$ cat src/rtl/param_stream_pkg.sv
`default_nettype none
// ----------------------------------------------------------------------------
// param_stream_pkg : shared types and depth helper for the parameter stream sink
// Revision 1.0
// ----------------------------------------------------------------------------
package param_stream_pkg;

    typedef enum logic [1:0] {
        ST_IDLE = 2'd0,
        ST_LOAD = 2'd1,
        ST_DONE = 2'd2
    } state_e;

    function automatic int calc_in_depth(input int size0, input int size1,
                                         input int par0,  input int par1);
        return (size0 * size1) / (par0 * par1);
    endfunction

endpackage
`default_nettype wire

$ cat src/rtl/param_sink_ram.sv
`default_nettype none
// ----------------------------------------------------------------------------
// param_sink_ram : simple dual-port RAM, synchronous write, 2-stage registered read
// Revision 1.0
// ----------------------------------------------------------------------------
module param_sink_ram #(
    parameter int WIDTH = 16,
    parameter int DEPTH = 32,
    parameter int AW    = 5
) (
    input  logic             clk,
    input  logic             rst,
    input  logic             we_i,
    input  logic [AW-1:0]    waddr_i,
    input  logic [WIDTH-1:0] wdata_i,
    input  logic [AW-1:0]    raddr_i,
    output logic [WIDTH-1:0] rdata_o
);

    logic [WIDTH-1:0] mem_q [DEPTH];
    logic [WIDTH-1:0] stage1_q;
    logic [WIDTH-1:0] stage2_q;

    always_ff @(posedge clk) begin
        if (we_i) begin
            mem_q[waddr_i] <= wdata_i;
        end
    end

    // Storage is not reset; only the read pipeline is cleared.
    always_ff @(posedge clk or negedge rst) begin
        if (!rst) begin
            stage1_q <= '0;
            stage2_q <= '0;
        end else begin
            stage1_q <= mem_q[raddr_i];
            stage2_q <= stage1_q;
        end
    end

    assign rdata_o = stage2_q;

endmodule
`default_nettype wire

$ cat src/rtl/param_stream_sink.sv
`default_nettype none
// ----------------------------------------------------------------------------
// param_stream_sink : captures one streamed tensor into RAM, then serves addressed reads
// Revision 1.0
// ----------------------------------------------------------------------------
module param_stream_sink
    import param_stream_pkg::*;
#(
    parameter int TENSOR_SIZE_DIM_0 = 32,
    parameter int TENSOR_SIZE_DIM_1 = 1,
    parameter int PRECISION_0       = 16,
    parameter int PRECISION_1       = 3,
    parameter int PARALLELISM_DIM_0 = 1,
    parameter int PARALLELISM_DIM_1 = 1,
    parameter int IN_DEPTH   = calc_in_depth(TENSOR_SIZE_DIM_0, TENSOR_SIZE_DIM_1,
                                             PARALLELISM_DIM_0, PARALLELISM_DIM_1),
    parameter int ADDR_WIDTH = $clog2(IN_DEPTH) + 1
) (
    input  logic                   clk,
    input  logic                   rst,
    input  logic [PRECISION_0-1:0] data_in [PARALLELISM_DIM_0*PARALLELISM_DIM_1],
    input  logic                   data_in_valid,
    output logic                   data_in_ready,
    input  logic                   load_start,
    output logic                   loaded,
    output logic [ADDR_WIDTH-1:0]  load_count,
    input  logic                   rd_en,
    input  logic [ADDR_WIDTH-1:0]  rd_addr,
    output logic [PRECISION_0-1:0] rd_data [PARALLELISM_DIM_0*PARALLELISM_DIM_1],
    output logic                   rd_valid
);

    localparam int NPAR   = PARALLELISM_DIM_0 * PARALLELISM_DIM_1;
    localparam int WORD_W = PRECISION_0 * NPAR;
    localparam int RAM_AW = (IN_DEPTH > 1) ? $clog2(IN_DEPTH) : 1;
    localparam logic [ADDR_WIDTH-1:0] C_LAST  = ADDR_WIDTH'(IN_DEPTH - 1);
    localparam logic [ADDR_WIDTH-1:0] C_DEPTH = ADDR_WIDTH'(IN_DEPTH);

    state_e                  state_q;
    logic [ADDR_WIDTH-1:0]   load_count_q;
    logic                    loaded_q;
    logic                    ready_q;
    logic                    rd_ok_d;
    logic                    rd_valid1_q;
    logic                    rd_valid2_q;
    logic                    xfer;
    logic [WORD_W-1:0]       wr_word;
    logic [WORD_W-1:0]       rd_word;

    assign xfer = data_in_valid && ready_q;

    always_ff @(posedge clk or negedge rst) begin
        if (!rst) begin
            state_q      <= ST_IDLE;
            load_count_q <= '0;
            loaded_q     <= 1'b0;
            ready_q      <= 1'b0;
        end else begin
            case (state_q)
                ST_IDLE, ST_DONE: begin
                    if (load_start) begin
                        state_q      <= ST_LOAD;
                        load_count_q <= '0;
                        loaded_q     <= 1'b0;
                        ready_q      <= 1'b1;
                    end
                end
                // load_start is deliberately not looked at while loading.
                ST_LOAD: begin
                    if (xfer) begin
                        load_count_q <= load_count_q + ADDR_WIDTH'(1);
                        if (load_count_q == C_LAST) begin
                            state_q  <= ST_DONE;
                            loaded_q <= 1'b1;
                            ready_q  <= 1'b0;
                        end
                    end
                end
                default: begin
                    state_q <= ST_IDLE;
                    ready_q <= 1'b0;
                end
            endcase
        end
    end

    assign rd_ok_d = rd_en && loaded_q && (rd_addr < C_DEPTH);

    always_ff @(posedge clk or negedge rst) begin
        if (!rst) begin
            rd_valid1_q <= 1'b0;
            rd_valid2_q <= 1'b0;
        end else begin
            rd_valid1_q <= rd_ok_d;
            rd_valid2_q <= rd_valid1_q;
        end
    end

    param_sink_ram #(
        .WIDTH (WORD_W),
        .DEPTH (IN_DEPTH),
        .AW    (RAM_AW)
    ) u_ram (
        .clk     (clk),
        .rst     (rst),
        .we_i    (xfer),
        .waddr_i (load_count_q[RAM_AW-1:0]),
        .wdata_i (wr_word),
        .raddr_i (rd_addr[RAM_AW-1:0]),
        .rdata_o (rd_word)
    );

    for (genvar j = 0; j < NPAR; j++) begin : g_pack
        assign wr_word[PRECISION_0*j +: PRECISION_0] = data_in[j];
        assign rd_data[j] = rd_valid2_q ? rd_word[PRECISION_0*j +: PRECISION_0] : '0;
    end

    assign data_in_ready = ready_q;
    assign loaded        = loaded_q;
    assign load_count    = load_count_q;
    assign rd_valid      = rd_valid2_q;

endmodule
`default_nettype wire

$ cat config.mk
export PLATFORM = asap7
export DESIGN_NAME = param_stream_sink
export DESIGN_NICKNAME = d
export VERILOG_FILES = /design/src/rtl/param_stream_pkg.sv /design/src/rtl/param_sink_ram.sv /design/src/rtl/param_stream_sink.sv
export SDC_FILE = /design/constraint.sdc
export NUM_CORES = 1
export LEC_CHECK = 0
export ABC_AREA = 1
export ABC_CLOCK_PERIOD_IN_PS = 300
export BUFFER_PORTS_ARGS = -buffer_cell BUFx2_ASAP7_75t_R
export CAP_MARGIN = 0
export CORE_ASPECT_RATIO = 0.7
export CORE_MARGIN = 1
export CORE_UTILIZATION = 35
export CORNER = TC
export CTS_CLUSTER_DIAMETER = 20
export DETAILED_ROUTE_END_ITERATION = 10
export GPL_TIMING_DRIVEN = 0
export PLACE_DENSITY = 0.5
export SLEW_MARGIN = 10
export SYNTH_ARGS = -nofsm -noshare
export SYNTH_HDL_FRONTEND = slang
export SYNTH_SLANG_ARGS = --single-unit
export TNS_END_PERCENT = 50
$ cat constraint.sdc
# times in ps, capacitances in fF
create_clock -name clk -period 300 [get_ports clk]
set_input_delay 0 -clock clk [delete_from_list [all_inputs] [get_ports clk]]
set_output_delay 0 -clock clk [all_outputs]
set_load 0.5 [all_outputs]
# Word-level counts from Yosys, hierarchy flattened

Memories as Yosys holds them, arrays and structs flattened. A register that Yosys moved wholly into a read port is not among the register bits.
Index checks and enable logic that the tools add are counted.

Order comparisons: 1
Multiplexer cells: 18
Equality and inequality tests: 6
Add/subtract/negate cells: 1
Reductions and logical operators: 10

Operator list:

| cell                | number |
|---|---|
| $mux 16             | 1 |
| $mux 6              | 2 |
| $pmux 6 s2          | 1 |
| $mux 1              | 8 |
| $add 6x1->6 const B | 1 |
| $eq 6x5->1 const B  | 1 |
| $lt 6x6->1 const B  | 1 |
| $mux 2              | 3 |
| $reduce_and 3->1    | 2 |
| $ne 2x2->1 const B  | 2 |
| $pmux 1 s2          | 2 |
| $pmux 2 s2          | 1 |
| $reduce_and 4->1    | 1 |
| $logic_and 1x1->1   | 3 |
| $eq 2x1->1 const B  | 1 |
| $eq 2x2->1 const B  | 1 |
| $logic_not 2->1     | 1 |
| $ne 2x1->1 const B  | 1 |
| $reduce_bool 2->1   | 1 |
| $reduce_or 2->1     | 1 |
| $logic_not 1->1     | 1 |

Memories: 1
Input bits: 27
Word-level logic and storage cells: 44
Memory bits (writable): 512
Output and inout port bits: 25
Register bits: 28

Memories:

| name        | depth | bits a word | read ports | clocked after memory_dff | write ports | line                 | RTL |
|---|---|---|---|---|---|---|---|
| u_ram.mem_q | 32    | 16          | 1          | 1                        | 1           | param_sink_ram.sv:20 | `logic [WIDTH-1:0] mem_q [DEPTH];` |

# Logic depth before layout (Yosys ltp)

Gate-level depths: netlist of run 1.

Depth in word-level cells: 4
Gate-level depth with buffers: 10
Depth with buffers taken out: 7

# Cells and area by module

A second synthesis of run 1 with hierarchy kept.

Cell total of the unflattened synthesis: 3,474
Area, all modules: 419.787 um^2

By module, submodules not included:

| module            | seq. area each (um^2) | area an instance (um^2) | cells an instance | instances |
|---|---|---|---|---|
| param_sink_ram    | 161.430               | 409.231                 | 3,395             | 1 |
| param_stream_sink | 4.170                 | 10.556                  | 79                | 1 |

# Least setup slack after synthesis of run 1

Ideal clock, no wire load.

Path type: reg-to-reg
Start: register, netlist name state_q[0]
End: memory u_ram.mem_q[1][9]
Period minus slack after synthesis: 259.4 ps
Data required time: 282.0 ps
Arrival: 241.4 ps
Setup time: 18.0 ps
Buffers on the path: 2
Cell stages (with the launch flop): 8
Path slack: 40.6 ps
Cell sequence: DFFASRHQNx1 -> NOR2x2 -> AND3x1 -> BUFx6f -> NAND2x2 -> BUFx2 -> NAND2x1 -> OA21x2

RTL lines:

| element   | line |
|---|---|
| to (decl) | param_sink_ram.sv:20 |

==> results of run 1 <==
-- cell families (layout without fill, tap and decap cells) --
logic type | count (synthesis) | in the layout
flops | 555 | 555
xor+xnor | 2 | 2
other cells | 1 | 43
buf+inv | 782 | 1045
simple gates | 1098 | 1098
compound gates | 1011 | 1011
-- cells in the final DEF, fill, tap and decap left out, types with 6 or more instances in the layout --
master | synthesis | routed
AOI211x1 | 7 | 7
BUFx5 | 7 | 7
OAI21x1 | 194 | 194
DFFHQNx1 | 512 | 512
BUFx2 | 134 | 304
BUFx4f | 6 | 16
AND3x1 | 9 | 8
AO21x2 | 10 | 10
BUFx3 | 85 | 103
BUFx6f | 18 | 31
NAND2x2 | 33 | 34
NOR2x1 | 532 | 531
DFFASRHQNx1 | 43 | 43
AND2x2 | 17 | 17
BUFx10 | 0 | 9
AND3x2 | 5 | 6
INVx3 | 3 | 12
AO21x1 | 476 | 476
OA21x2 | 38 | 38
INVx1 | 520 | 520
AOI21x1 | 286 | 286
BUFx16f | 0 | 28
NAND2x1 | 498 | 497
TIEHIx1 | 1 | 43
-- power by group through the flow --
stage	clock, mW	combinational [mW]	sequential, mW
after detailed placement	0	2.78	4.01
after CTS	1.66	2.86	3.92
final	1.64	2.90	3.91
after global placement	0	2.77	4.01
after global routing	1.71	3.03	3.95
after floorplan	0	2.37	3.99
-- stage by stage --
step / instances / setup WS (ps) / power, mW / instance area [um2] / hold slack [ps]
after global placement: 3804 / -14.98 / 6.785 / 425.9 / 22.28
after floorplan: 3491 / 40.64 / 6.364 / 414.7 / -21.16
final: 4020 / -5.611 / 8.455 / 452.0 / 11.29
after global routing: 4020 / -4.683 / 8.695 / 452.0 / 6.530
after CTS: 4005 / 0.2093 / 8.434 / 449.6 / 2.310
after detailed placement: 3804 / -13.44 / 6.795 / 425.9 / 21.72
-- metal layers --
layer | global-route usage [%] | vias up | routed length (um)
M7 | 0 | - | 0
M3 | 19.95 | 1553 | 5361
M1 | - | 11140 | -
M2 | 33.18 | 17180 | 6483
M5 | 0.9464 | 0 | 153
M6 | 0 | 0 | 0
M4 | 3.294 | 110 | 1183
-- cell type report --
| cell class | count | area (um2) | area share, % |
|---|---|---|---|
| multi-input combinational | 2111 | 202.4 | 44.77 |
| sequential | 555 | 165.6 | 36.64 |
| tie | 43 | 1.881 | 0.4161 |
| tap | 266 | 7.757 | 1.716 |
| inverter | 529 | 23.37 | 5.170 |
| clock inverter | 11 | 0.8456 | 0.1871 |
| buffer | 253 | 22.93 | 5.074 |
| timing repair buffer | 207 | 15.59 | 3.448 |
| clock buffer | 45 | 11.68 | 2.584 |
-- registers in the layout, summed over array words and instances (netlist names) --
name            count
load_count          6
state_q             2
loaded              1
u_ram.stage1_q     16
rd_valid1_q         1
u_ram.mem_q       512
u_ram.rdata_o      16
rd_valid            1
-- tightest hold or removal path, delay by kind of cell --
family | cells | cell delay [ps]
AO/OA/AOI/OAI | 1 | 24
buffers and inverters | 6 | 110
-- path summary, 6_finish.rpt --
check                              startpoint                 to  slack (ps)
setup / recovery                   state_q[0]  u_ram.mem_q[9][2]          -6
hold / removal                     data_in[9]  u_ram.mem_q[1][9]          11
setup reg to reg                   state_q[0]  u_ram.mem_q[9][2]          -6
hold reg to reg            u_ram.stage1_q[14]  u_ram.rdata_o[14]          40
max in group asynchronous                 rst         state_q[0]         179
min in group asynchronous                 rst   u_ram.rdata_o[3]          15
-- timing repair --
item,4_1_cts,5_1_grt
cloned,0,1
setup buffers,8,14
hold endpoints to repair,149,0
endpoints found under the setup margin,289,143
resized for setup,17,37
hold buffers,137,0
pin swaps,4,8
==> impl_results.md, run 1 <==
- Status: finished, violations left
- Violated checks: negative setup slack
- IO Count: between 50 and 60
- Combinational family with the most area after synthesis: compound AO/OA/AOI/OAI gates
- Post-synth top cells: NOR2x1 (532), INVx1 (520), DFFHQNx1 (512)
- Slowest library cell on the worst path: DFFASRHQNx1
- Sequential share of power: 46.3%
- Fin crit period: approximately 300 ps
- Core area: around 1200 um2
- Starting Density: 35.20%
- Simple-gate share of the synthesized area: about a quarter
- 1st-iter DRT viols: 443
- PortBufs: 47
- Clock latency on the worst-skew pair: between 100 and 150 ps
- Slew @ Worst Pin: 169.4 ps
- Sink Count: roughly 560
- Xor/xnor cell area share of the yosys netlist: less than 1%
- Nets: 3757
- Reg2reg path depth: 7
- NetSw: 2.792 mW
- Min-Delay Path Class: input pin to flip-flop
- Switching part of the total power: 33.02%
- CTS clk-pin slew, worst paths: 22 ps
- Fmax: 3272 MHz
- FILL cells: 6120
- Max-cap violations: 0
- Final setup fails: 11
- CP endpoint kind: flip-flop
- Final Cycle Share: 101.9%
- Via density: 7.457
- Crit Path Class: flip-flop to flip-flop
- Asr flop ratio synth: 7.748%
- Worst hold path stage count: 7
- Max-slew headroom: between 40 and 50%
- Post-Route Utilization: 38.54%
- Clock skew: around 13 ps
- Residual DRC: 0
- Cells after Synth: between 3000 and 4000
- Gpl congestion: 0.5984
- Share of cells above drive strength 1: 16.92%
- Antenna Cells: 0
- Num CTS Buffers: 30
- CTS tree: done
- Htree depth: 1
- Vert. Die Dim: 30.74 um
- Main synth FF type: DFFHQNx1
- WL/cell: 3.279 um
- Synth area leaders: DFFHQNx1 (36%), NOR2x1 (11%), NAND2x1 (11%)
- Die area: 1323 um2
- Gate power share: 34.3%
- Crit Path Max Fanout: 10
- Clk root buf: BUFx8
- Biggest area consumer among synthesized cells: DFFHQNx1
- Vias in the first global route: roughly 24000
- Total GRT Usage: roughly an eighth
- RSZ-0062 raised after global routing: yes
- Worst endpoint data arrival time: 400 ps
- Synth warnings: 1
- P_leak: between 400 and 500 nW
- Die width: 43.05 um
- Critical Path Start Type: flip-flop
- Crit path buffers/inverters: 2
- Setup tns final: -37.43 ps
- Hold Vio Cnt, Final: 0
- First-pass GRT wire length: 17.76 mm
- Power Density: about 19000 nW/um2
- Final worst-path setup slack: -5.611 ps
- Total gr overflow: 0
- First-pass detailed-route iteration total: 4
- Most frequent cell after synthesis: NOR2x1
- Post-synthesis adder-cell area fraction: 0%
- Sequential-to-total area share from yosys stat: 40.11%
- Worst VDD drop: 6.551 mV
- Max incr delay on CP: 69 ps
- Synthesized area per cell: 0.1197 um2
- Delay-heaviest family, CP: simple AND/OR/NAND/NOR gates
- DR vias: 29980
- Yosys reg bits: 555
- HPWL after DPL: 9.580 mm
- Max-slew violations: 0
- Drt total wl: around 13 mm
- Largest net degree at the start of global routing: 25
- Antenna-violating nets left: 0
- CP Cell Sequence: NOR2x2 -> AND3x1 -> BUFx10 -> NAND2x2 -> BUFx6f -> NOR2x1 -> AO21x1
- Clock power share: 19.4%
- Compound-cell area share of the yosys netlist: 25.13%
- Row count: 106
- Area grow syn2layout: 9.474%
- Synthesized area: 412.9 um2
- CP Data Required Time: 394 ps
- Clk buf depth: 3
- Synth cell types: 28
- Stages on the worst setup path: 7
- Post-synth top area share: a little over a third
- Internal power: between 5 and 6 mW
No activity file was read; power rests on OpenSTA's default activity.
==> run 2, diff against run 1 <==
--- a/config.mk
+++ b/config.mk
@@ -17,6 +17,7 @@
 export DETAILED_ROUTE_END_ITERATION = 10
 export GPL_TIMING_DRIVEN = 0
 export PLACE_DENSITY = 0.5
+export SETUP_SLACK_MARGIN = 20.0
 export SLEW_MARGIN = 10
 export SYNTH_ARGS = -nofsm -noshare
 export SYNTH_HDL_FRONTEND = slang
==> run 2 against run 1 <==
The flow now finishes without violations; via count rose by 1.4%; worst setup slack better by 10 ps; global-route usage is 0.080 points higher; clock skew shrank 1.4 ps; register-to-register slack better by 10 ps; combinational power up 4%; hold slack worse by 2.3 ps; clock-buffer cell count stayed put; highest routed layer unchanged.
==> impl_results.md, run 2 (same netlist as run 1, synthesis figures left out) <==
- Total gr overflow: 0
- Residual DRC: 0
- Vias in the first global route: 24400
- Htree depth: 1
- Nets: about 3800
- Most flops, register: u_ram.mem_q
- PortBufs: 47
- Min-Delay Path Class: input pin to flip-flop
- CTS clk-pin slew, worst paths: 18 ps
- Placed instance count: between 3000 and 4000
- Final setup fails: 0
- Delay-heaviest family, CP: simple AND/OR/NAND/NOR gates
- Slowest library cell on the worst path: DFFASRHQNx1
- Share of cells above drive strength 1: 20.02%
- Most frequent cells in the layout: INVx1 (520), DFFHQNx1 (512), NAND2x1 (492)
- Clk buf depth: 3
- Slew @ Worst Pin: 185.3 ps
- Power Density: 18370 nW/um2
- Post-Route Utilization: 39.81%
- Gpl congestion: 0.5984
- WL/cell: between 3 and 4 um
- CP endpoint kind: flip-flop
- Hold Vio Cnt, Final: 0
- Non-filler cells, final: 4093
- Starting Density: a little over a third
- Largest register FFs: ~510
- Clock skew: 11.97 ps
- First-pass GRT wire length: 17.89 mm
- Most common cell after layout, fill and taps aside: INVx1
- Final Cycle Share: a little over nine tenths
- Die width: 43.05 um
- Total GRT Usage: 11.76%
- Status: completed
- Max-slew violations: 0
- DR vias: 30410
- Vert. Die Dim: just over 30 um
- Crit Path Max Fanout: 10
- Worst endpoint data arrival time: 383 ps
- Antenna Cells: 0
- RSZ-0062 raised after global routing: yes
- Die area: 1323 um2
- Placed inst area: 425.9 um2
- P_leak: around 440 nW
- CP Cell Sequence: NOR2x2 -> AND3x1 -> BUFx10 -> NAND2x2 -> BUFx6f -> NAND2x1 -> OA21x2
- Clk root buf: BUFx8
- Num CTS Buffers: 30
- HPWL after DPL: 9.580 mm
- Area grow syn2layout: 13.10%
- Final Power: 8.578 mW
- Max-cap violations: 0
- Critical Path Start Type: flip-flop
- Clock latency on the worst-skew pair: 108 ps
- First-pass detailed-route iteration total: 4
- CTS tree: done
- Largest net degree at the start of global routing: 25
- Worst VDD drop: 6.593 mV
- IO Count: 52
- Fin crit period: 295.6 ps
- Crit path buffers/inverters: 2
- CP Data Required Time: 387 ps
- Max incr delay on CP: between 70 and 80 ps
- Antenna-violating nets left: 0
- Post-route cell area: 467.0 um2
- Via density: about 7.4
- Crit Path Class: flip-flop to flip-flop
- Sink Count: around 560
- Row count: 106
- 1st-iter DRT viols: 404
- Max-slew headroom: a little over two fifths
- Drt total wl: 13.45 mm
- Core area: 1173 um2
- Fmax: 3382 MHz
[run 2: cell types whose count changed in the layout (fill, tap and decap cells not counted), moves of 5 or more]
cell     previous run  this run
NOR2x2              3        55
BUFx3             103       130
NAND2x1           497       492
NAND2x2            34        39
NOR2x1            531       479
BUFx6f             31        84
BUFx2             304       285
BUFx12f             0         8
[run 2: metrics by stage]
step	hold WS (ps)	setup slack [ps]	setup TNS [ps]
5_1_grt	6.530	-3.847	-26.84
4_1_cts	2.310	9.501	0
6_report	9.036	4.353	0
3_3_place_gp	22.28	-14.98	-807.6
2_1_floorplan	-21.16	40.64	0
3_5_place_dp	21.72	-13.44	-620.6
[run 2: worst min-delay path, stage by stage]
cell    delay (ps)
BUFx2           15
BUFx2           17
BUFx2           17
BUFx2           17
BUFx2           18
BUFx2           20
OA21x2          24
[run 2: routing by layer]
layer,wire length (um),vias up,track usage (%),part of all wire (%)
M2,6492,17400,33.12,48
M5,148,0,0.9525,1.1
M4,1301,102,3.499,9.7
M1,-,11290,-,-
M3,5508,1618,20.19,41
M7,0,-,0,0
M6,0,0,0,0
[run 2: final timing paths]
path / startpoint / to / slack, ps / cells after the start
worst min register to register: u_ram.stage1_q[14] / u_ram.rdata_o[14] / 40 / 1
worst max-delay path: state_q[0] / u_ram.mem_q[1][0] / 4 / 7
worst min-delay path: data_in[11] / u_ram.mem_q[1][11] / 9 / 7
worst max register to register: state_q[0] / u_ram.mem_q[1][0] / 4 / 7
min in group asynchronous: rst / u_ram.rdata_o[3] / 14 / 8
max in group asynchronous: rst / load_count[3] / 180 / 9
[run 2: final cells by class]
type | count | area [um2]
flip-flops and latches | 555 | 165.6
tie cells | 43 | 1.881
multi-input cells | 2111 | 206.0
inverters | 529 | 23.37
clock buffers | 45 | 11.68
plain buffers | 253 | 26.11
fillers | 6156 | 706.0
clock inverters | 11 | 0.8456
well taps | 266 | 7.757
repair buffers | 280 | 23.75
[run 2: power by group]
group	switching [mW]	internal [mW]	total, mW
Sequential	0.258	3.66	3.92
Combinational	1.76	1.26	3.01
Clock	0.818	0.827	1.64
Total	2.83	5.74	8.58
[run 2: repair_timing]
action / in CTS / in global routing
gates resized for setup: 101 / 184
setup endpoints to repair: 492 / 394
pin swaps: 14 / 29
setup buffers: 29 / 37
cloned: 9 / 21
hold endpoints to repair: 153 / 0
hold buffers: 137 / 0
==> run 3, diff against run 2 <==
--- a/config.mk
+++ b/config.mk
@@ -17,6 +17,7 @@
 export DETAILED_ROUTE_END_ITERATION = 10
 export GPL_TIMING_DRIVEN = 0
 export PLACE_DENSITY = 0.5
+export RECOVER_POWER = 100
 export SETUP_SLACK_MARGIN = 20.0
 export SLEW_MARGIN = 10
 export SYNTH_ARGS = -nofsm -noshare
==> run 3 against run 2 <==
Sequential cell count stayed put; clock skew grew 0.084 ps; critical path depth did not move; clock power about the same; hold slack got worse by 0.17 ps; register-to-register slack worse by 4 ps; cell count unchanged; power decreased by 0.10%; cell area shrank 0.10%; worst setup slack worse by 3.6 ps; highest routed layer unchanged.
==> impl_results.md, run 3 (same netlist as run 1, synthesis figures left out) <==
- IO Count: 52
- Min-Delay Path Class: input pin to flip-flop
- Fin crit period: 299.2 ps
- Max-slew violations: 0
- Power Density: 18370 nW/um2
- Most frequent cells in the layout: INVx1 (520), DFFHQNx1 (512), NAND2x1 (495)
- Core area: 1173 um2
- CTS tree: done
- Share of cells above drive strength 1: 19.94%
- FILL cells: a little over 6000
- Final Power: 8.569 mW
- Sink Count: 555
- Crit Path Max Fanout: 10
- WL/cell: around 3.3 um
- Clock skew: 12.05 ps
- Final Cycle Share: 99.74%
- Largest register FFs: 512
- CTS clk-pin slew, worst paths: 18 ps
- Num CTS Buffers: 30
- Clk root buf: BUFx8
- Most common cell after layout, fill and taps aside: INVx1
- CP Data Required Time: 394 ps
- Vias in the first global route: 24400
- Fmax: ~3300 MHz
- Worst VDD drop: about 6.6 mV
- HP Start: data_in[11]
- Clock latency on the worst-skew pair: between 100 and 150 ps
- P_leak: 439.7 nW
- PortBufs: 47
- Starting Density: 35.20%
- Vert. Die Dim: slightly above 30 um
- Row count: 106
- Multi-input gate area in the final layout: 205.8 um2
- Slew @ Worst Pin: 184.5 ps
- R2r startpoint: state_q[0]
- Nets: 3830
- Worst hold path stage count: 7
- Via density: 7.425
- Area grow syn2layout: 12.99%
- Critical Path Start Type: flip-flop
- Drt total wl: 13.45 mm
- Reg2reg end: u_ram.mem_q[5][3]
- Crit Path Class: flip-flop to flip-flop
- Post-route cell area: 466.5 um2
- Antenna Cells: 0
- Die width: between 40 and 50 um
- Largest net degree at the start of global routing: 25
- Status: completed
- Hold path endpoint: u_ram.mem_q[1][11]
- Hold Vio Cnt, Final: 0
- 1st-iter DRT viols: 433
- RSZ-0062 raised after global routing: yes
- Reg-to-reg setup timing slack: 0.8 ps
- DR vias: 30390
- Gpl congestion: between 0.5 and 0.6
- Most flops, register: u_ram.mem_q
- Reg2reg path depth: 7
- First-pass detailed-route iteration total: 4
- Clk buf depth: 3
- Total gr overflow: 0
- Antenna-violating nets left: 0
- HPWL after DPL: around 9.6 mm
- Max-slew headroom: 42.34%
- Htree depth: 1
- First-pass GRT wire length: 17.89 mm
- Residual DRC: 0
- Total area of sequential cells: between 150 and 200 um2
- Placed inst area: 425.9 um2
- Total GRT Usage: 11.76%
- Max-cap violations: 0
- CP endpoint kind: flip-flop
- Final setup fails: 0
- Worst endpoint data arrival time: 393 ps
- Die area: approximately 1300 um2
## run 3: cell types whose count changed in the layout (fill, tap and decap cells not counted)
cell     change
BUFx2        +9
BUFx3        -6
BUFx6f       -3
NAND2x1      +3
NAND2x2      -3
## run 3: worst max path at each step
| stage | start | end | cells after the start |
|---|---|---|---|
| after global routing | state_q[0] | u_ram.mem_q[0][13] | 8 |
| after floorplan | state_q[0] | u_ram.mem_q[1][9] | 7 |
| after CTS | load_count[1] | u_ram.mem_q[3][9] | 8 |
| after detailed placement | state_q[0] | u_ram.mem_q[31][9] | 6 |
| final | state_q[0] | u_ram.mem_q[5][3] | 7 |
| after global placement | state_q[0] | u_ram.mem_q[31][9] | 6 |
## run 3: power breakdown
part           internal (mW)  total, mW  switching [mW]
logic                   1.25       3.01            1.75
registers               3.66       3.92           0.258
clock network          0.827       1.64           0.817
## run 3: metrics by stage
step	hold slack [ps]	cells	TNS [ps]	worst slack, ps	util, %
after global routing	6.530	4093	-24.13	-3.840	39.77
after global placement	22.28	3804	-807.6	-14.98	36.31
final	8.871	4093	0	0.7749	39.77
after detailed placement	21.72	3804	-620.6	-13.44	36.31
after floorplan	-21.16	3491	0	40.64	-
after CTS	2.310	4035	0	9.501	38.73
## run 3: cell type report
class                      count  share of cell area (%)
multi-input combinational   2111                   44.12
sequential                   555                   35.50
buffer                       253                   5.532
timing repair buffer         280                   5.091
inverter                     529                   5.010
clock buffer                  45                   2.503
tap                          266                   1.663
tie                           43                  0.4032
clock inverter                11                  0.1813
## run 3: timing repair
| item | CTS | global route |
|---|---|---|
| endpoints found under the setup margin | 492 | 394 |
| gates resized for setup | 101 | 184 |
| pin swaps | 14 | 29 |
| setup buffers | 29 | 37 |
| hold endpoints to repair | 153 | 0 |
| hold buffers | 137 | 0 |
| gates cloned | 9 | 21 |
## run 3: metal layers
| metal | GRT usage, % | part of all wire [%] | routed length (um) | vias up |
|---|---|---|---|---|
| M1 | - | - | - | 11290 |
| M2 | 33.12 | 48 | 6492 | 17390 |
| M3 | 20.19 | 41 | 5506 | 1619 |
| M4 | 3.499 | 9.7 | 1304 | 100 |
| M5 | 0.9525 | 1.1 | 147 | 0 |
| M6 | 0 | 0 | 0 | 0 |
| M7 | 0 | 0 | 0 | - |
## run 3: critical path: stages, from the launching register on
cell and delay [ps]:
DFFASRHQNx1 69, NOR2x2 26, AND3x1 23, BUFx10 25, NAND2x1 44, BUFx6f 34, NOR2x1 13, AO21x1 27
